===== src/rtl/song_player.sv =====
// -----------------------------------------------------------------------------
// song_player
//
// Plays one of three fixed 8-note melodies as a square wave when the sequencer
// presents a one-hot track select. Raises done at the end of the song and
// holds it until the sequencer releases cv back to 000.
//
// Ports:
//   clk       in   system clock, rising edge
//   rst       in   asynchronous, active-low reset
//   fast      in   (only with SONG_PLAYER_TEMPO_EN) halve the length of notes
//                  started while high
//   cv[2:0]   in   track select: 100 = A, 010 = B, 001 = C, 000 = release/abort
//   spk       out  square-wave audio output
//   busy      out  high while a song is in progress (PLAY or GAP)
//   done      out  high after a completed song until cv returns to 000
//   note_idx  out  index of the current note, 0..7
//
// Optional feature macro: SONG_PLAYER_TEMPO_EN (adds the fast input).
// -----------------------------------------------------------------------------
`timescale 1ns/1ps

module song_player #(
  parameter int unsigned NOTE_LEN   = 12500000,
  parameter int unsigned GAP_LEN    = 1250000,
  parameter int unsigned TONE_SHIFT = 0
) (
  input  logic       clk,
  input  logic       rst,
`ifdef SONG_PLAYER_TEMPO_EN
  input  logic       fast,
`endif
  input  logic [2:0] cv,
  output logic       spk,
  output logic       busy,
  output logic       done,
  output logic [2:0] note_idx
);

  typedef enum logic [1:0] {S_IDLE, S_PLAY, S_GAP, S_DONE} state_t;

  // Last count value of each timer (timers count 0..LEN-1).
  localparam int unsigned NOTE_HALF      = NOTE_LEN >> 1;
  localparam logic [31:0] NOTE_LAST      = 32'(NOTE_LEN - 1);
  localparam logic [31:0] NOTE_FAST_LAST = (NOTE_HALF == 0) ? 32'd0 : 32'(NOTE_HALF - 1);
  localparam logic [31:0] GAP_LAST       = (GAP_LEN == 0) ? 32'd0 : 32'(GAP_LEN - 1);

  // Song tables, note 0 in the least significant 3 bits.
  localparam logic [23:0] SONG_A = {3'd0, 3'd5, 3'd6, 3'd6, 3'd5, 3'd5, 3'd1, 3'd1};
  localparam logic [23:0] SONG_B = {3'd0, 3'd3, 3'd3, 3'd3, 3'd2, 3'd1, 3'd2, 3'd3};
  localparam logic [23:0] SONG_C = {3'd0, 3'd1, 3'd2, 3'd2, 3'd4, 3'd3, 3'd3, 3'd5};

  state_t      state_q, state_d;
  logic [2:0]  song_q, song_d;
  logic [2:0]  note_idx_q, note_idx_d;
  logic [31:0] note_cnt_q, note_cnt_d;
  logic [31:0] gap_cnt_q, gap_cnt_d;
  logic [31:0] div_cnt_q, div_cnt_d;
  logic        spk_q, spk_d;
`ifdef SONG_PLAYER_TEMPO_EN
  logic        fast_q, fast_d;
`endif

  logic [2:0]  note_code;
  logic [31:0] half_period;
  logic [31:0] note_last;
  logic        cv_onehot;
  logic        note_end;
  logic        gap_end;
  logic        last_note;

  function automatic logic [2:0] song_code(input logic [2:0] song, input logic [2:0] idx);
    logic [2:0] code;
    case (song)
      3'b100:  code = SONG_A[idx*3 +: 3];
      3'b010:  code = SONG_B[idx*3 +: 3];
      3'b001:  code = SONG_C[idx*3 +: 3];
      default: code = 3'd0;
    endcase
    return code;
  endfunction

  // Tone ROM with the configurable shift; a shifted-out value still needs at
  // least one cycle per half-period.
  function automatic logic [31:0] tone_hp(input logic [2:0] code);
    logic [31:0] rom;
    logic [31:0] hp;
    case (code)
      3'd1:    rom = 32'd95556;
      3'd2:    rom = 32'd85131;
      3'd3:    rom = 32'd75843;
      3'd4:    rom = 32'd71586;
      3'd5:    rom = 32'd63776;
      3'd6:    rom = 32'd56818;
      3'd7:    rom = 32'd50619;
      default: rom = 32'd0;
    endcase
    hp = rom >> TONE_SHIFT;
    if (hp == 32'd0) hp = 32'd1;
    return hp;
  endfunction

  always_comb begin
    note_code   = song_code(song_q, note_idx_q);
    half_period = tone_hp(note_code);
`ifdef SONG_PLAYER_TEMPO_EN
    note_last   = fast_q ? NOTE_FAST_LAST : NOTE_LAST;
`else
    note_last   = NOTE_LAST;
`endif
    cv_onehot   = (cv == 3'b100) || (cv == 3'b010) || (cv == 3'b001);
    note_end    = (note_cnt_q == note_last);
    gap_end     = (gap_cnt_q == GAP_LAST);
    last_note   = (note_idx_q == 3'd7);
  end

  always_comb begin
    state_d    = state_q;
    song_d     = song_q;
    note_idx_d = note_idx_q;
    note_cnt_d = note_cnt_q;
    gap_cnt_d  = gap_cnt_q;
    div_cnt_d  = div_cnt_q;
    spk_d      = spk_q;
`ifdef SONG_PLAYER_TEMPO_EN
    fast_d     = fast_q;
`endif

    case (state_q)
      S_IDLE: begin
        spk_d = 1'b0;
        if (cv_onehot) begin
          state_d    = S_PLAY;
          song_d     = cv;
          note_idx_d = 3'd0;
          note_cnt_d = 32'd0;
          gap_cnt_d  = 32'd0;
          div_cnt_d  = 32'd0;
`ifdef SONG_PLAYER_TEMPO_EN
          fast_d     = fast;
`endif
        end
      end

      S_PLAY: begin
        // Abort wins over any note advance on the same edge.
        if (cv == 3'b000) begin
          state_d    = S_IDLE;
          song_d     = 3'b000;
          note_idx_d = 3'd0;
          note_cnt_d = 32'd0;
          gap_cnt_d  = 32'd0;
          div_cnt_d  = 32'd0;
          spk_d      = 1'b0;
        end else if (note_end) begin
          spk_d      = 1'b0;
          div_cnt_d  = 32'd0;
          note_cnt_d = 32'd0;
          gap_cnt_d  = 32'd0;
          if (GAP_LEN != 0) begin
            state_d = S_GAP;
          end else if (last_note) begin
            state_d = S_DONE;
          end else begin
            note_idx_d = note_idx_q + 3'd1;
`ifdef SONG_PLAYER_TEMPO_EN
            fast_d     = fast;
`endif
          end
        end else begin
          note_cnt_d = note_cnt_q + 32'd1;
          if (note_code == 3'd0) begin
            spk_d     = 1'b0;
            div_cnt_d = 32'd0;
          end else if (div_cnt_q == half_period - 32'd1) begin
            spk_d     = ~spk_q;
            div_cnt_d = 32'd0;
          end else begin
            div_cnt_d = div_cnt_q + 32'd1;
          end
        end
      end

      S_GAP: begin
        spk_d = 1'b0;
        if (cv == 3'b000) begin
          state_d    = S_IDLE;
          song_d     = 3'b000;
          note_idx_d = 3'd0;
          note_cnt_d = 32'd0;
          gap_cnt_d  = 32'd0;
          div_cnt_d  = 32'd0;
        end else if (gap_end) begin
          gap_cnt_d = 32'd0;
          if (last_note) begin
            state_d = S_DONE;
          end else begin
            state_d    = S_PLAY;
            note_idx_d = note_idx_q + 3'd1;
            note_cnt_d = 32'd0;
            div_cnt_d  = 32'd0;
`ifdef SONG_PLAYER_TEMPO_EN
            fast_d     = fast;
`endif
          end
        end else begin
          gap_cnt_d = gap_cnt_q + 32'd1;
        end
      end

      S_DONE: begin
        spk_d = 1'b0;
        // Only a release re-arms the player, so a held select never replays.
        if (cv == 3'b000) begin
          state_d    = S_IDLE;
          song_d     = 3'b000;
          note_idx_d = 3'd0;
        end
      end

      default: begin
        state_d = S_IDLE;
        spk_d   = 1'b0;
      end
    endcase
  end

  always_ff @(posedge clk or negedge rst) begin
    if (!rst) begin
      state_q    <= S_IDLE;
      song_q     <= 3'b000;
      note_idx_q <= 3'd0;
      note_cnt_q <= 32'd0;
      gap_cnt_q  <= 32'd0;
      div_cnt_q  <= 32'd0;
      spk_q      <= 1'b0;
`ifdef SONG_PLAYER_TEMPO_EN
      fast_q     <= 1'b0;
`endif
    end else begin
      state_q    <= state_d;
      song_q     <= song_d;
      note_idx_q <= note_idx_d;
      note_cnt_q <= note_cnt_d;
      gap_cnt_q  <= gap_cnt_d;
      div_cnt_q  <= div_cnt_d;
      spk_q      <= spk_d;
`ifdef SONG_PLAYER_TEMPO_EN
      fast_q     <= fast_d;
`endif
    end
  end

  assign spk      = spk_q;
  assign note_idx = note_idx_q;
  assign busy     = (state_q == S_PLAY) || (state_q == S_GAP);
  assign done     = (state_q == S_DONE);

endmodule


===== config.mk =====
export PLATFORM = asap7
export DESIGN_NAME = song_player
export DESIGN_NICKNAME = d
export VERILOG_FILES = /design/src/rtl/song_player.sv
export SDC_FILE = /design/constraint.sdc
export NUM_CORES = 1
export LEC_CHECK = 0
export BUFFER_PORTS_ARGS = -buffer_cell BUFx4_ASAP7_75t_R
export CELL_PAD_IN_SITES_DETAIL_PLACEMENT = 1
export CELL_PAD_IN_SITES_GLOBAL_PLACEMENT = 1
export CORE_ASPECT_RATIO = 0.75
export CORE_MARGIN = 2
export CORE_UTILIZATION = 45
export CORNER = WC
export DETAILED_ROUTE_END_ITERATION = 10
export HOLD_SLACK_MARGIN = 5.0
export PLACE_DENSITY = 0.82
export SYNTH_ARGS = -nofsm -noshare
export SYNTH_HDL_FRONTEND = slang
export SYNTH_SLANG_ARGS = --single-unit

===== constraint.sdc =====
# times in ps, capacitances in fF
create_clock -name clk -period 741 [get_ports clk]
set_input_delay 148.2 -clock clk [delete_from_list [all_inputs] [get_ports clk]]
set_output_delay 148.2 -clock clk [all_outputs]
set_load 2 [all_outputs]

Word-level counts from Yosys, hierarchy flattened:

Cells that the tools add are included.

* RAM bits: 0
* register bits: 105
* memories: 0
* latch bits: 0
* output and inout port bits: 6
* bits of input ports: 5
* memory bits (read-only): 0

* muxes and demuxes: 41
* multipliers: 1
* bitwise operators: 1
* $add $sub $neg: 5
* eq/ne operators: 28
* shift operators: 3
* div/mod/pow operators: 0
* reductions and logical operators: 16
* $lt $le $gt $ge: 0

Operator list (number)
* $mux W32: 15
* $pmux W32 S3: 3
* $pmux W17 S7: 1
* $add A32 B1 Y32 const B: 3
* $shiftx A24 B6 Y3 const A: 3
* $eq A32 B21 Y1 const B: 1
* $eq A32 B24 Y1 const B: 1
* $eq A32 B32 Y1: 1
* $logic_not A32 Y1: 1
* $sub A32 B1 Y32 const B: 1
* $eq A3 B3 Y1 const B: 7
* $mux W3: 6
* $pmux W3 S3: 2
* $mux W2: 7
* $eq A3 B2 Y1 const B: 4
* $reduce_and A4 Y1: 3
* $eq A3 B1 Y1 const B: 3
* $ne A3 B3 Y1 const B: 3
* $pmux W2 S4: 1
* $logic_not A3 Y1: 2
* $ne A2 B1 Y1 const B: 3
* $pmux W3 S2: 1
* $reduce_or A3 Y1: 2
* $mul A3 B2 Y5 const B: 1
* 14 further kinds: 20

Longest topological paths before layout:

Gate-level depths: netlist of run 1.

* word-level depth: 14
* depth in mapped cells: 12

Worst setup path after synthesis of run 1:

Ideal clock, no wire load.

* kind: input -> register
* start point: in cv[2]
* end point: reg gap_cnt_q[28]
* required time: 707.1 ps
* data arrival time: 682.4 ps
* stages on the path: 11
* slack: 24.7 ps
* library setup time: 33.9 ps
* path through: BUFx2 -> XOR2x2 -> OR2x2 -> AO21x1 -> OAI21x1 -> OR5x1 -> BUFx2 -> OR5x1 -> OR4x1 -> XOR2x2 -> AND2x2

* word-level cells in the longest chain between the ends: 5

RTL lines
* start, declared: RTL line 33 `input logic [2:0] cv,`
* $eq A3 B3 Y1 or $eq A3 B2 Y1 (tied branches): RTL line 111 `cv_onehot = (cv == 3'b100) || (cv == 3'b010) || (cv == 3'b001);`
* $logic_or A1 B1 Y1 (2 in series): RTL line 111
* $ne A2 B2 Y1 (no line)
* $reduce_and A3 Y1 (no line)
* end signal, assigned: RTL line 245 `gap_cnt_q <= gap_cnt_d;`
* end, declared: RTL line 57 `logic [31:0] gap_cnt_q, gap_cnt_d;`

Parallel ways exist; a longest one is shown, timed or not.
A chain may end at the register's enable or synchronous reset.

Worst setup path after layout of run 1:

* start point: reg song_q[0]
* end point: reg div_cnt_q[16]

* word-level cells in the longest chain between the ends: 13

RTL lines
* start, declared: RTL line 54 `logic [2:0] song_q, song_d;`
* start signal, assigned: RTL line 242 `song_q <= song_d;`
* $eq A3 B1 Y1 (tied with other cells): RTL line 74 `case (song)`
* $pmux W3 S3 *: RTL line 74
* $eq A3 B3 Y1 (tied with other cells): RTL line 88 `case (code)`
* $pmux W17 S7: RTL line 88
* $logic_not A32 Y1: RTL line 99 `if (hp == 32'd0) hp = 32'd1;`
* $mux W32: RTL line 99
* $sub A32 B1 Y32: RTL line 175 `end else if (div_cnt_q == half_period - 32'd1) begin`
* $eq A32 B32 Y1: RTL line 175
* $mux W32: RTL line 175
* $mux W32 *: RTL line 172 `if (note_code == 3'd0) begin`
* $mux W32 *: RTL line 155 `end else if (note_end) begin`
* $mux W32 *: RTL line 147 `if (cv == 3'b000) begin`
* $pmux W32 S3 *: RTL line 129 `case (state_q)`
* end signal, assigned: RTL line 246 `div_cnt_q <= div_cnt_d;`
* end, declared: RTL line 58 `logic [31:0] div_cnt_q, div_cnt_d;`

Mark *: on every way between the ends. The rest lies on a longest branch, timed or not.

==> results.cfg, run 1 <==
[clock_network]
cts_setup_buffers = 0
cts_made_buffers = 9
cts_max_path_buffers = 2
clkTransAtPathRegs_ps = 53
cts_hold_buf = 0
clock_latency_ps = 103
cts_tree = done
clock-sinks = 105
ctsResizeCount = 0
cts_max_level = 3
clockRootBuffer = BUFx4

[min_path]
min_path_type = input pin to asynchronous set/reset pin

[grt]
grt_usage = 0.0684
grt_max_degree = 60
grt_pass1_vias = 6445
grt_pass1_wl_mm = 3.22
overflow = 0

[place]
port_buffers = 10
dpl.hpwl_mm = 1.44
gp_congestion = 0.586

[detailed_routing]
drt-initial-drc-count = 224
drt_wl_total_mm = 1.99
wl_m4_um = 154
m2_length_um = 810
vias = 7056
wl_m3_mm = 1.01
via_per_inst = 7.83
drc = 0
post_drt_wl_per_cell_um = 2.21
dr.pass1.iters = 4
ant_nets = 0

[finish]
antenna_cells = 0
drive_gt1_frac = 0.289
syn_to_final_growth_pct = 10.7
layout.nets = 809
postLayoutCoreUtil = 0.515
final_cell_mix = 105 x DFFASRHQNx1, 105 x TIEHIx1, 54 x AND2x2, 49 x OR3x1, 44 x XOR2x2

[power]
peakVddDrop_mv = 1.76
leakagePower_uw = 1.16
p_sw_frac = 0.495
seqPwrFrac = 0.232
switchingPower_uw = 220
p_comb_frac = 0.596
p_clk_frac = 0.171
cellPowerDensity_mw_per_mm2 = 4100
p_int_uw = 223

[timing]
tns_ps = 0
hold_violations = 0
worst_slew_pin_slew_ps = 218
setup_viol = 0
finalCritPeriodShare = 0.969
fin_skew_ps = 10.1
min_period_ps = 718
slew_headroom = 0.319
rsz0062_at_grt = false
maxSlewViolCount = 0
max_freq_ghz = 1.39
hold_ws_ps = 80.9

[critical_path]
required_ps = 839
crit_family = simple AND/OR/NAND/NOR gates
arrival_ps = 816
crit_type = flop to flop
startpoint_type = flop
worstPathCellList = BUFx2 -> AND2x2 -> AO32x1 -> OAI21x1 -> AND2x2 -> XNOR2x2 -> OA31x2 -> OR5x1 -> OR4x2 -> AND3x2
crit_slowest_cell = DFFASRHQNx1
crit_top_cell = AND2x2
cp_num_buf_inv = 1
endpoint_kind = flop
critPathMaxStageDelay_ps = 130
crit_path_max_fanout = 11

[floorplanning]
start_util = 0.465
die_x_um = 21.0
core_area_um2 = 211
rows = 46
die_y_um = 16.8
die_area_um2 = 353
ios = 11

[synthesis]
async_flop_share = 1.00
synthesis.area_um2 = 97.9
synth_cell_type_count = 34
syn_area_per_cell_um2 = 0.144
yosysWarnings = 1
netlist_instances = 682
yosysSeqAreaShare = 0.407
ys.flop_type = DFFASRHQNx1
synth_seq_cells = 105

[run_status]
status = finished clean

[flow_run]
max_cap_violations = 0
-- final cells by class --
cell class / instances / area [um2]
Timing Repair Buffer: 43 / 3.51
Inverter: 41 / 1.84
Clock inverter: 6 / 1.25
Sequential cell: 105 / 39.8
Tie cell: 105 / 4.59
Tap cell: 92 / 2.68
Fill cell: 1393 / 102
Multi-Input combinational cell: 499 / 53.6
Clock buffer: 10 / 1.12
-- cell families (layout without fill, tap and decap cells) --
kind of cell    count (synthesis)  in the layout  synth area share
simple gates                  315            315             0.304
compound gates                124            124             0.145
buf+inv                        77            100            0.0460
flops                         105            105             0.407
other cells                     1            105          0.000447
xor+xnor                       60             60            0.0983
-- path summary, 6_finish.rpt --
| check | from | to | slack, ps | cells past startpoint |
|---|---|---|---|---|
| worst max-delay path | song_q[0]$_DFFE_PN0P_ | div_cnt_q[16]$_DFFE_PN0P_ | 23 | 10 |
| worst min-delay path | rst | gap_cnt_q[18]$_DFFE_PN0P_ | 81 | 1 |
| worst max register to register | song_q[0]$_DFFE_PN0P_ | div_cnt_q[16]$_DFFE_PN0P_ | 23 | 10 |
| worst min register to register | gap_cnt_q[2]$_DFFE_PN0P_ | gap_cnt_q[2]$_DFFE_PN0P_ | 90 | 1 |
| max in group asynchronous | rst | div_cnt_q[31]$_DFFE_PN0P_ | 456 | 2 |
| min in group clk | gap_cnt_q[2]$_DFFE_PN0P_ | gap_cnt_q[2]$_DFFE_PN0P_ | 90 | 1 |
-- sequential cells by signal (all words and copies together) (netlist names) --
register and flops:
note_idx 3, div_cnt_q 32, note_cnt_q 32, song_q 3, spk 1, gap_cnt_q 32
state_q 2
-- power groups by stage --
| stage | clock, uW | combinational [uW] | sequential (uW) |
|---|---|---|---|
| final | 76.0 | 265 | 103 |
| after global routing | 81.2 | 278 | 104 |
| after CTS | 77.5 | 264 | 103 |
| after detailed placement | 0 | 263 | 106 |
| after global placement | 0 | 257 | 105 |
| after floorplan | 0 | 227 | 102 |
-- synthesized netlist by cell type, types with 4 or more instances --
cell type    count  area [um2]
NOR3x1           4       0.642
AO22x1           8        1.05
AO21x1          28        2.45
AND4x1          24        2.45
OR3x1           49        4.29
NAND2x1         26        2.27
AND3x2           7       0.714
AOI21x1          6       0.700
NOR2x1          23        2.01
AOI211x1         5       0.875
BUFx2           33        2.41
OA21x2          18        1.84
AND3x1          42        3.67
XNOR2x2         16        2.57
AND2x2          54        4.72
INVx1           38        1.66
XOR2x2          44        7.06
OAI22x1          5       0.729
OA211x2         11        1.28
OR2x2           16        1.40
OAI21x1         36        4.20
OR5x1           23        2.68
DFFASRHQNx1    105        39.8
AND5x1           5       0.583
OR4x1           39        3.98
-- routing by layer --
| metal | share of wire | GRT usage |
|---|---|---|
| M7 | 0 | 0 |
| M6 | 0 | 0 |
| M5 | 0.011 | 0.0113 |
| M4 | 0.077 | 0.0149 |
| M3 | 0.50 | 0.136 |
| M2 | 0.41 | 0.170 |
-- stage by stage --
stage,total power (uW),cell area [um2],worst slack (ps),cells
after CTS,445,108,16.7,901
after global routing,464,108,11.0,901
after global placement,363,106,32.1,885
final,444,108,22.7,901
after detailed placement,369,106,24.4,885
after floorplan,329,102,24.7,786
Note: power is estimated with default switching activity, not from simulation.
==> run 2: changes to the inputs <==
MAX_ROUTING_LAYER = M5   (was default)
==> run 2 against run 1 <==
Cell count increased by 0.11%; via count shrank 0.88%; core utilization decreased by 0.097 points.
==> results.cfg, run 2 (synthesis results as in run 1) <==
[critical_path]
crit_type = flop to flop
worstPathCellList = BUFx2 -> AND2x2 -> AO32x1 -> OAI21x1 -> AND2x2 -> XNOR2x2 -> OA31x2 -> OR5x1 -> OR4x2 -> AND4x2
required_ps = 840
endpoint_kind = flop
startpoint_type = flop
critPathMaxStageDelay_ps = 129
crit_path_max_fanout = 11
crit_top_cell = AND2x2
crit_family = simple AND/OR/NAND/NOR gates
cp_num_buf_inv = 1
crit_slowest_cell = DFFASRHQNx1
arrival_ps = 822

[power]
p_sw_frac = 0.487
seqPwrFrac = 0.229
cellPowerDensity_mw_per_mm2 = 4150
peakVddDrop_mv = 1.69
p_clk_frac = 0.174
switchingPower_uw = 219
p_int_uw = 229
leakagePower_uw = 1.16
p_comb_frac = 0.597

[detailed_routing]
vias = 6994
post_drt_wl_per_cell_um = 2.25
m2_length_um = 821
ant_nets = 0
wl_m3_mm = 1.02
drt-initial-drc-count = 228
dr.pass1.iters = 4
wl_m4_um = 159
drc = 0
drt_wl_total_mm = 2.03
via_per_inst = 7.75

[floorplanning]
rows = 46
die_y_um = 16.8
start_util = 0.465
core_area_um2 = 211
die_area_um2 = 353
ios = 11
die_x_um = 21.0

[timing]
hold_violations = 0
fin_skew_ps = 10.6
slew_headroom = 0.298
finalCritPeriodShare = 0.975
rsz0062_at_grt = false
worst_slew_pin_slew_ps = 225
min_period_ps = 723
maxSlewViolCount = 0
setup_viol = 0
max_freq_ghz = 1.38
tns_ps = 0

[finish]
final_cell_mix = 105 x DFFASRHQNx1, 105 x TIEHIx1, 54 x AND2x2, 49 x OR3x1, 44 x XOR2x2
layout.nets = 810
drive_gt1_frac = 0.290
fill_cells = 1397
fin_area_um2 = 108
reg_top3 = div_cnt_q: 32 flops, gap_cnt_q: 32 flops, note_cnt_q: 32 flops
antenna_cells = 0
syn_to_final_growth_pct = 10.5

[clock_network]
clockRootBuffer = BUFx4
cts_tree = done
cts_made_buffers = 9
cts_hold_buf = 0
clock-sinks = 105
clock_latency_ps = 104
cts_max_level = 3
clkTransAtPathRegs_ps = 48
cts_max_path_buffers = 2

[grt]
grt_max_degree = 60
grt_pass1_vias = 6475
grt_pass1_wl_mm = 3.29
grt_usage = 0.0919
overflow = 0

[min_path]
min_path_type = input pin to asynchronous set/reset pin

[place]
gp_congestion = 0.636
port_buffers = 10
dpl.hpwl_mm = 1.47
placed_area_um2 = 106

[run_status]
status = finished clean

[flow_run]
max_cap_violations = 0
-- run 2: changes by cell type in the layout (fill, tap and decap cells not counted) --
cell	change
INVx4	+1
CKINVDCx8	-1
BUFx8	+2
CKINVDCx6p67	+1
INVx6	-1
CKINVDCx5p33	-2
BUFx3	+1
-- run 2: path summary, 6_finish.rpt --
kind / startpoint / endpoint / slack (ps) / cells past startpoint
setup / recovery: song_q[0]$_DFFE_PN0P_ / div_cnt_q[15]$_DFFE_PN0P_ / 18 / 10
hold / removal: rst / note_cnt_q[29]$_DFFE_PN0P_ / 85 / 1
setup reg to reg: song_q[0]$_DFFE_PN0P_ / div_cnt_q[15]$_DFFE_PN0P_ / 18 / 10
hold reg to reg: gap_cnt_q[2]$_DFFE_PN0P_ / gap_cnt_q[2]$_DFFE_PN0P_ / 89 / 1
max in group asynchronous: rst / note_cnt_q[5]$_DFFE_PN0P_ / 449 / 2
min in group clk: gap_cnt_q[2]$_DFFE_PN0P_ / gap_cnt_q[2]$_DFFE_PN0P_ / 89 / 1
-- run 2: through the flow --
stage	setup slack (ps)	hold WS, ps	util	total power, uW	instances
4_1_cts	4.96	86.1	0.513	448	901
3_3_place_gp	29.7	88.4	0.503	363	885
5_1_grt	5.83	83.5	0.514	468	902
2_1_floorplan	24.7	83.8	-	329	786
3_5_place_dp	13.9	88.4	0.503	369	885
6_report	18.3	84.8	0.514	449	902
-- run 2: what timing repair did --
action | in CTS | in global routing
gates resized for setup | 0 | 2
setup buffers | 0 | 1
endpoints found under the setup margin | 0 | 11
-- run 2: power by group through the flow --
stage               combinational (uW)  clock [uW]  sequential, uW
detailed placement                 264           0             105
floorplan                          227           0             102
CTS                                265        79.4             103
global placement                   257           0             105
global route                       281        83.0             104
finish                             268        78.0             103
-- run 2: worst register-to-register path, stage by stage (launching register included) --
cell	delay, ps
DFFASRHQNx1	129
BUFx2	58
AND2x2	35
AO32x1	55
OAI21x1	40
AND2x2	60
XNOR2x2	63
OA31x2	36
OR5x1	95
OR4x2	106
AND4x2	45
-- run 2: layout make-up --
class                      instances  area (um2)  share of cell area
sequential                       105        39.8               0.368
tap                               92        2.68              0.0248
inverter                          41        1.84              0.0170
tie                              105        4.59              0.0425
clock buffer                      12        1.47              0.0136
clock inverter                     4       0.612             0.00566
multi-input combinational        499        53.6               0.495
timing repair buffer              44        3.60              0.0333
-- run 2: metal layers --
layer | GRT usage | part of all wire
M6 | - | 0
M5 | 0.0111 | 0.012
M4 | 0.0171 | 0.078
M2 | 0.173 | 0.40
M3 | 0.141 | 0.50
M7 | - | 0
==> run 3: changes to the inputs <==
==> constraint.sdc (replaced) <==
# times in ps, capacitances in fF
create_clock -name clk -period 741 [get_ports clk]
set_input_delay 74.1 -clock clk [delete_from_list [all_inputs] [get_ports clk]]
set_output_delay 74.1 -clock clk [all_outputs]
set_load 2 [all_outputs]
==> run 3 against run 2 <==
Clock power fell by 8.2%; non-clock buffer count fell by 3; setup slack got worse by 4.0 ps; cell count fell by 0.33%; first-iteration DRC count rose by 2.2%; global-route usage fell by 0.27 points; flip-flop and latch count did not move; final area fell by 0.58%; combinational power barely moved; largest power group unchanged; critical path type unchanged; largest cell class unchanged; die area did not move; routed wire length fell by 2.4%; highest routed layer unchanged.
==> results.cfg, run 3 (synthesis results as in run 1) <==
[place]
port_buffers = 10
dpl.hpwl_mm = 1.46
gp_congestion = 0.630

[critical_path]
arrival_ps = 800
reg2reg_slack_ps = 14
endpoint_kind = flop
startpoint_type = flop
crit_slowest_cell = DFFASRHQNx1
required_ps = 814
worstPathCellList = AND4x1 -> AND5x1 -> AND4x1 -> AOI211x1 -> OR4x1 -> OR5x1 -> OR5x1 -> XOR2x2 -> AND2x2
crit_path_max_fanout = 5
crit_type = flop to flop
critPathMaxStageDelay_ps = 115
cp_num_buf_inv = 0
crit_family = simple AND/OR/NAND/NOR gates

[detailed_routing]
wl_m3_um = 993
wl_m4_um = 141
drt-initial-drc-count = 233
vias = 6992
ant_nets = 0
m2_length_um = 825
drt_wl_total_mm = 1.98
via_per_inst = 7.78
post_drt_wl_per_cell_um = 2.20
drc = 0
dr.pass1.iters = 4

[timing]
rsz0062_at_grt = false
maxSlewViolCount = 0
setup_viol = 0
slew_headroom = 0.208
max_freq_ghz = 1.38
hold_violations = 0
min_period_ps = 727
worst_slew_pin_slew_ps = 253
tns_ps = 0
fin_skew_ps = 7.92
finalCritPeriodShare = 0.981

[clock_network]
clock-sinks = 105
cts_max_level = 3
clock_latency_ps = 100
cts_hold_buf = 0
cts_tree = done
cts_made_buffers = 9
clockRootBuffer = BUFx4
clkTransAtPathRegs_ps = 48
cts_max_path_buffers = 2

[min_path]
min_path_type = input pin to asynchronous set/reset pin

[floorplanning]
die_x_um = 21.0
ios = 11
start_util = 0.465
core_area_um2 = 211
die_area_um2 = 353
die_y_um = 16.8
rows = 46

[power]
peakVddDrop_mv = 1.41
cellPowerDensity_mw_per_mm2 = 4080
leakagePower_uw = 1.15

[run_status]
status = finished clean

[flow_run]
max_cap_violations = 0

[grt]
grt_usage = 0.0892
grt_pass1_vias = 6437
grt_pass1_wl_mm = 3.24
overflow = 0
grt_max_degree = 66

[finish]
postLayoutCoreUtil = 0.511
syn_to_final_growth_pct = 9.84
fill_cells = 1403
layout.nets = 807
antenna_cells = 0
final_cell_mix = 105 x DFFASRHQNx1, 105 x TIEHIx1, 54 x AND2x2, 49 x OR3x1, 44 x XOR2x2
drive_gt1_frac = 0.287
reg_top3 = div_cnt_q: 32 flops, gap_cnt_q: 32 flops, note_cnt_q: 32 flops
run 3: final timing paths:
path,from,to,cells past startpoint
worst min-delay path,rst,gap_cnt_q[15]$_DFFE_PN0P_,1
max in group asynchronous,rst,note_cnt_q[3]$_DFFE_PN0P_,2
min in group clk,cv[0],song_q[2]$_DFFE_PN0P_,3
worst min register to register,gap_cnt_q[2]$_DFFE_PN0P_,gap_cnt_q[2]$_DFFE_PN0P_,1
worst max-delay path,note_cnt_q[28]$_DFFE_PN0P_,gap_cnt_q[31]$_DFFE_PN0P_,9
worst max register to register,note_cnt_q[28]$_DFFE_PN0P_,gap_cnt_q[31]$_DFFE_PN0P_,9
run 3: worst register-to-register path: cells and delay by family (launching register included):
kind            cells  stage delay [ps]
compound gates      1               59
flops               1              115
simple gates        7              474
xor+xnor            1               52
run 3: layout make-up:
cell class / count / area [um2] / area share
Multi-Input combinational cell: 499 / 53.6 / 0.498
Sequential cell: 105 / 39.8 / 0.370
Tie cell: 105 / 4.59 / 0.0427
Timing Repair Buffer: 41 / 3.41 / 0.0317
Tap cell: 92 / 2.68 / 0.0249
Inverter: 41 / 1.84 / 0.0171
Clock buffer: 11 / 1.17 / 0.0108
Clock inverter: 5 / 0.481 / 0.00447
run 3: where the power goes:
part	internal, uW	leakage, uW	switching [uW]
clock	25.2	0.0272	46.4
sequential	90.5	0.193	9.01
combinational	107	0.933	160
run 3: what timing repair did:
item                                    4_1_cts  5_1_grt
gates resized for setup                       0        1
endpoints found under the setup margin        0       12
setup buffers                                 0        1
run 3: layer usage:
| layer | vias to the layer above | global-route usage | part of all wire |
|---|---|---|---|
| M2 | 4059 | 0.174 | 0.42 |
| M7 | - | - | 0 |
| M4 | 19 | 0.0137 | 0.071 |
| M3 | 324 | 0.135 | 0.50 |
| M1 | 2590 | - | - |
| M6 | 0 | - | 0 |
| M5 | 0 | 0.0104 | 0.010 |
run 3: metrics by stage:
| stage | worst slack, ps | hold slack [ps] | cell area, um2 | power [uW] | cells |
|---|---|---|---|---|---|
| after floorplan | 35.6 | 45.9 | 102 | 329 | 786 |
| after global placement | 22.6 | 86.0 | 106 | 363 | 882 |
| after detailed placement | 18.8 | 89.6 | 106 | 369 | 882 |
| after CTS | 10.6 | 18.6 | 107 | 439 | 898 |
| after global routing | 0.193 | 15.9 | 108 | 458 | 899 |
| final | 14.3 | 15.9 | 108 | 439 | 899 |
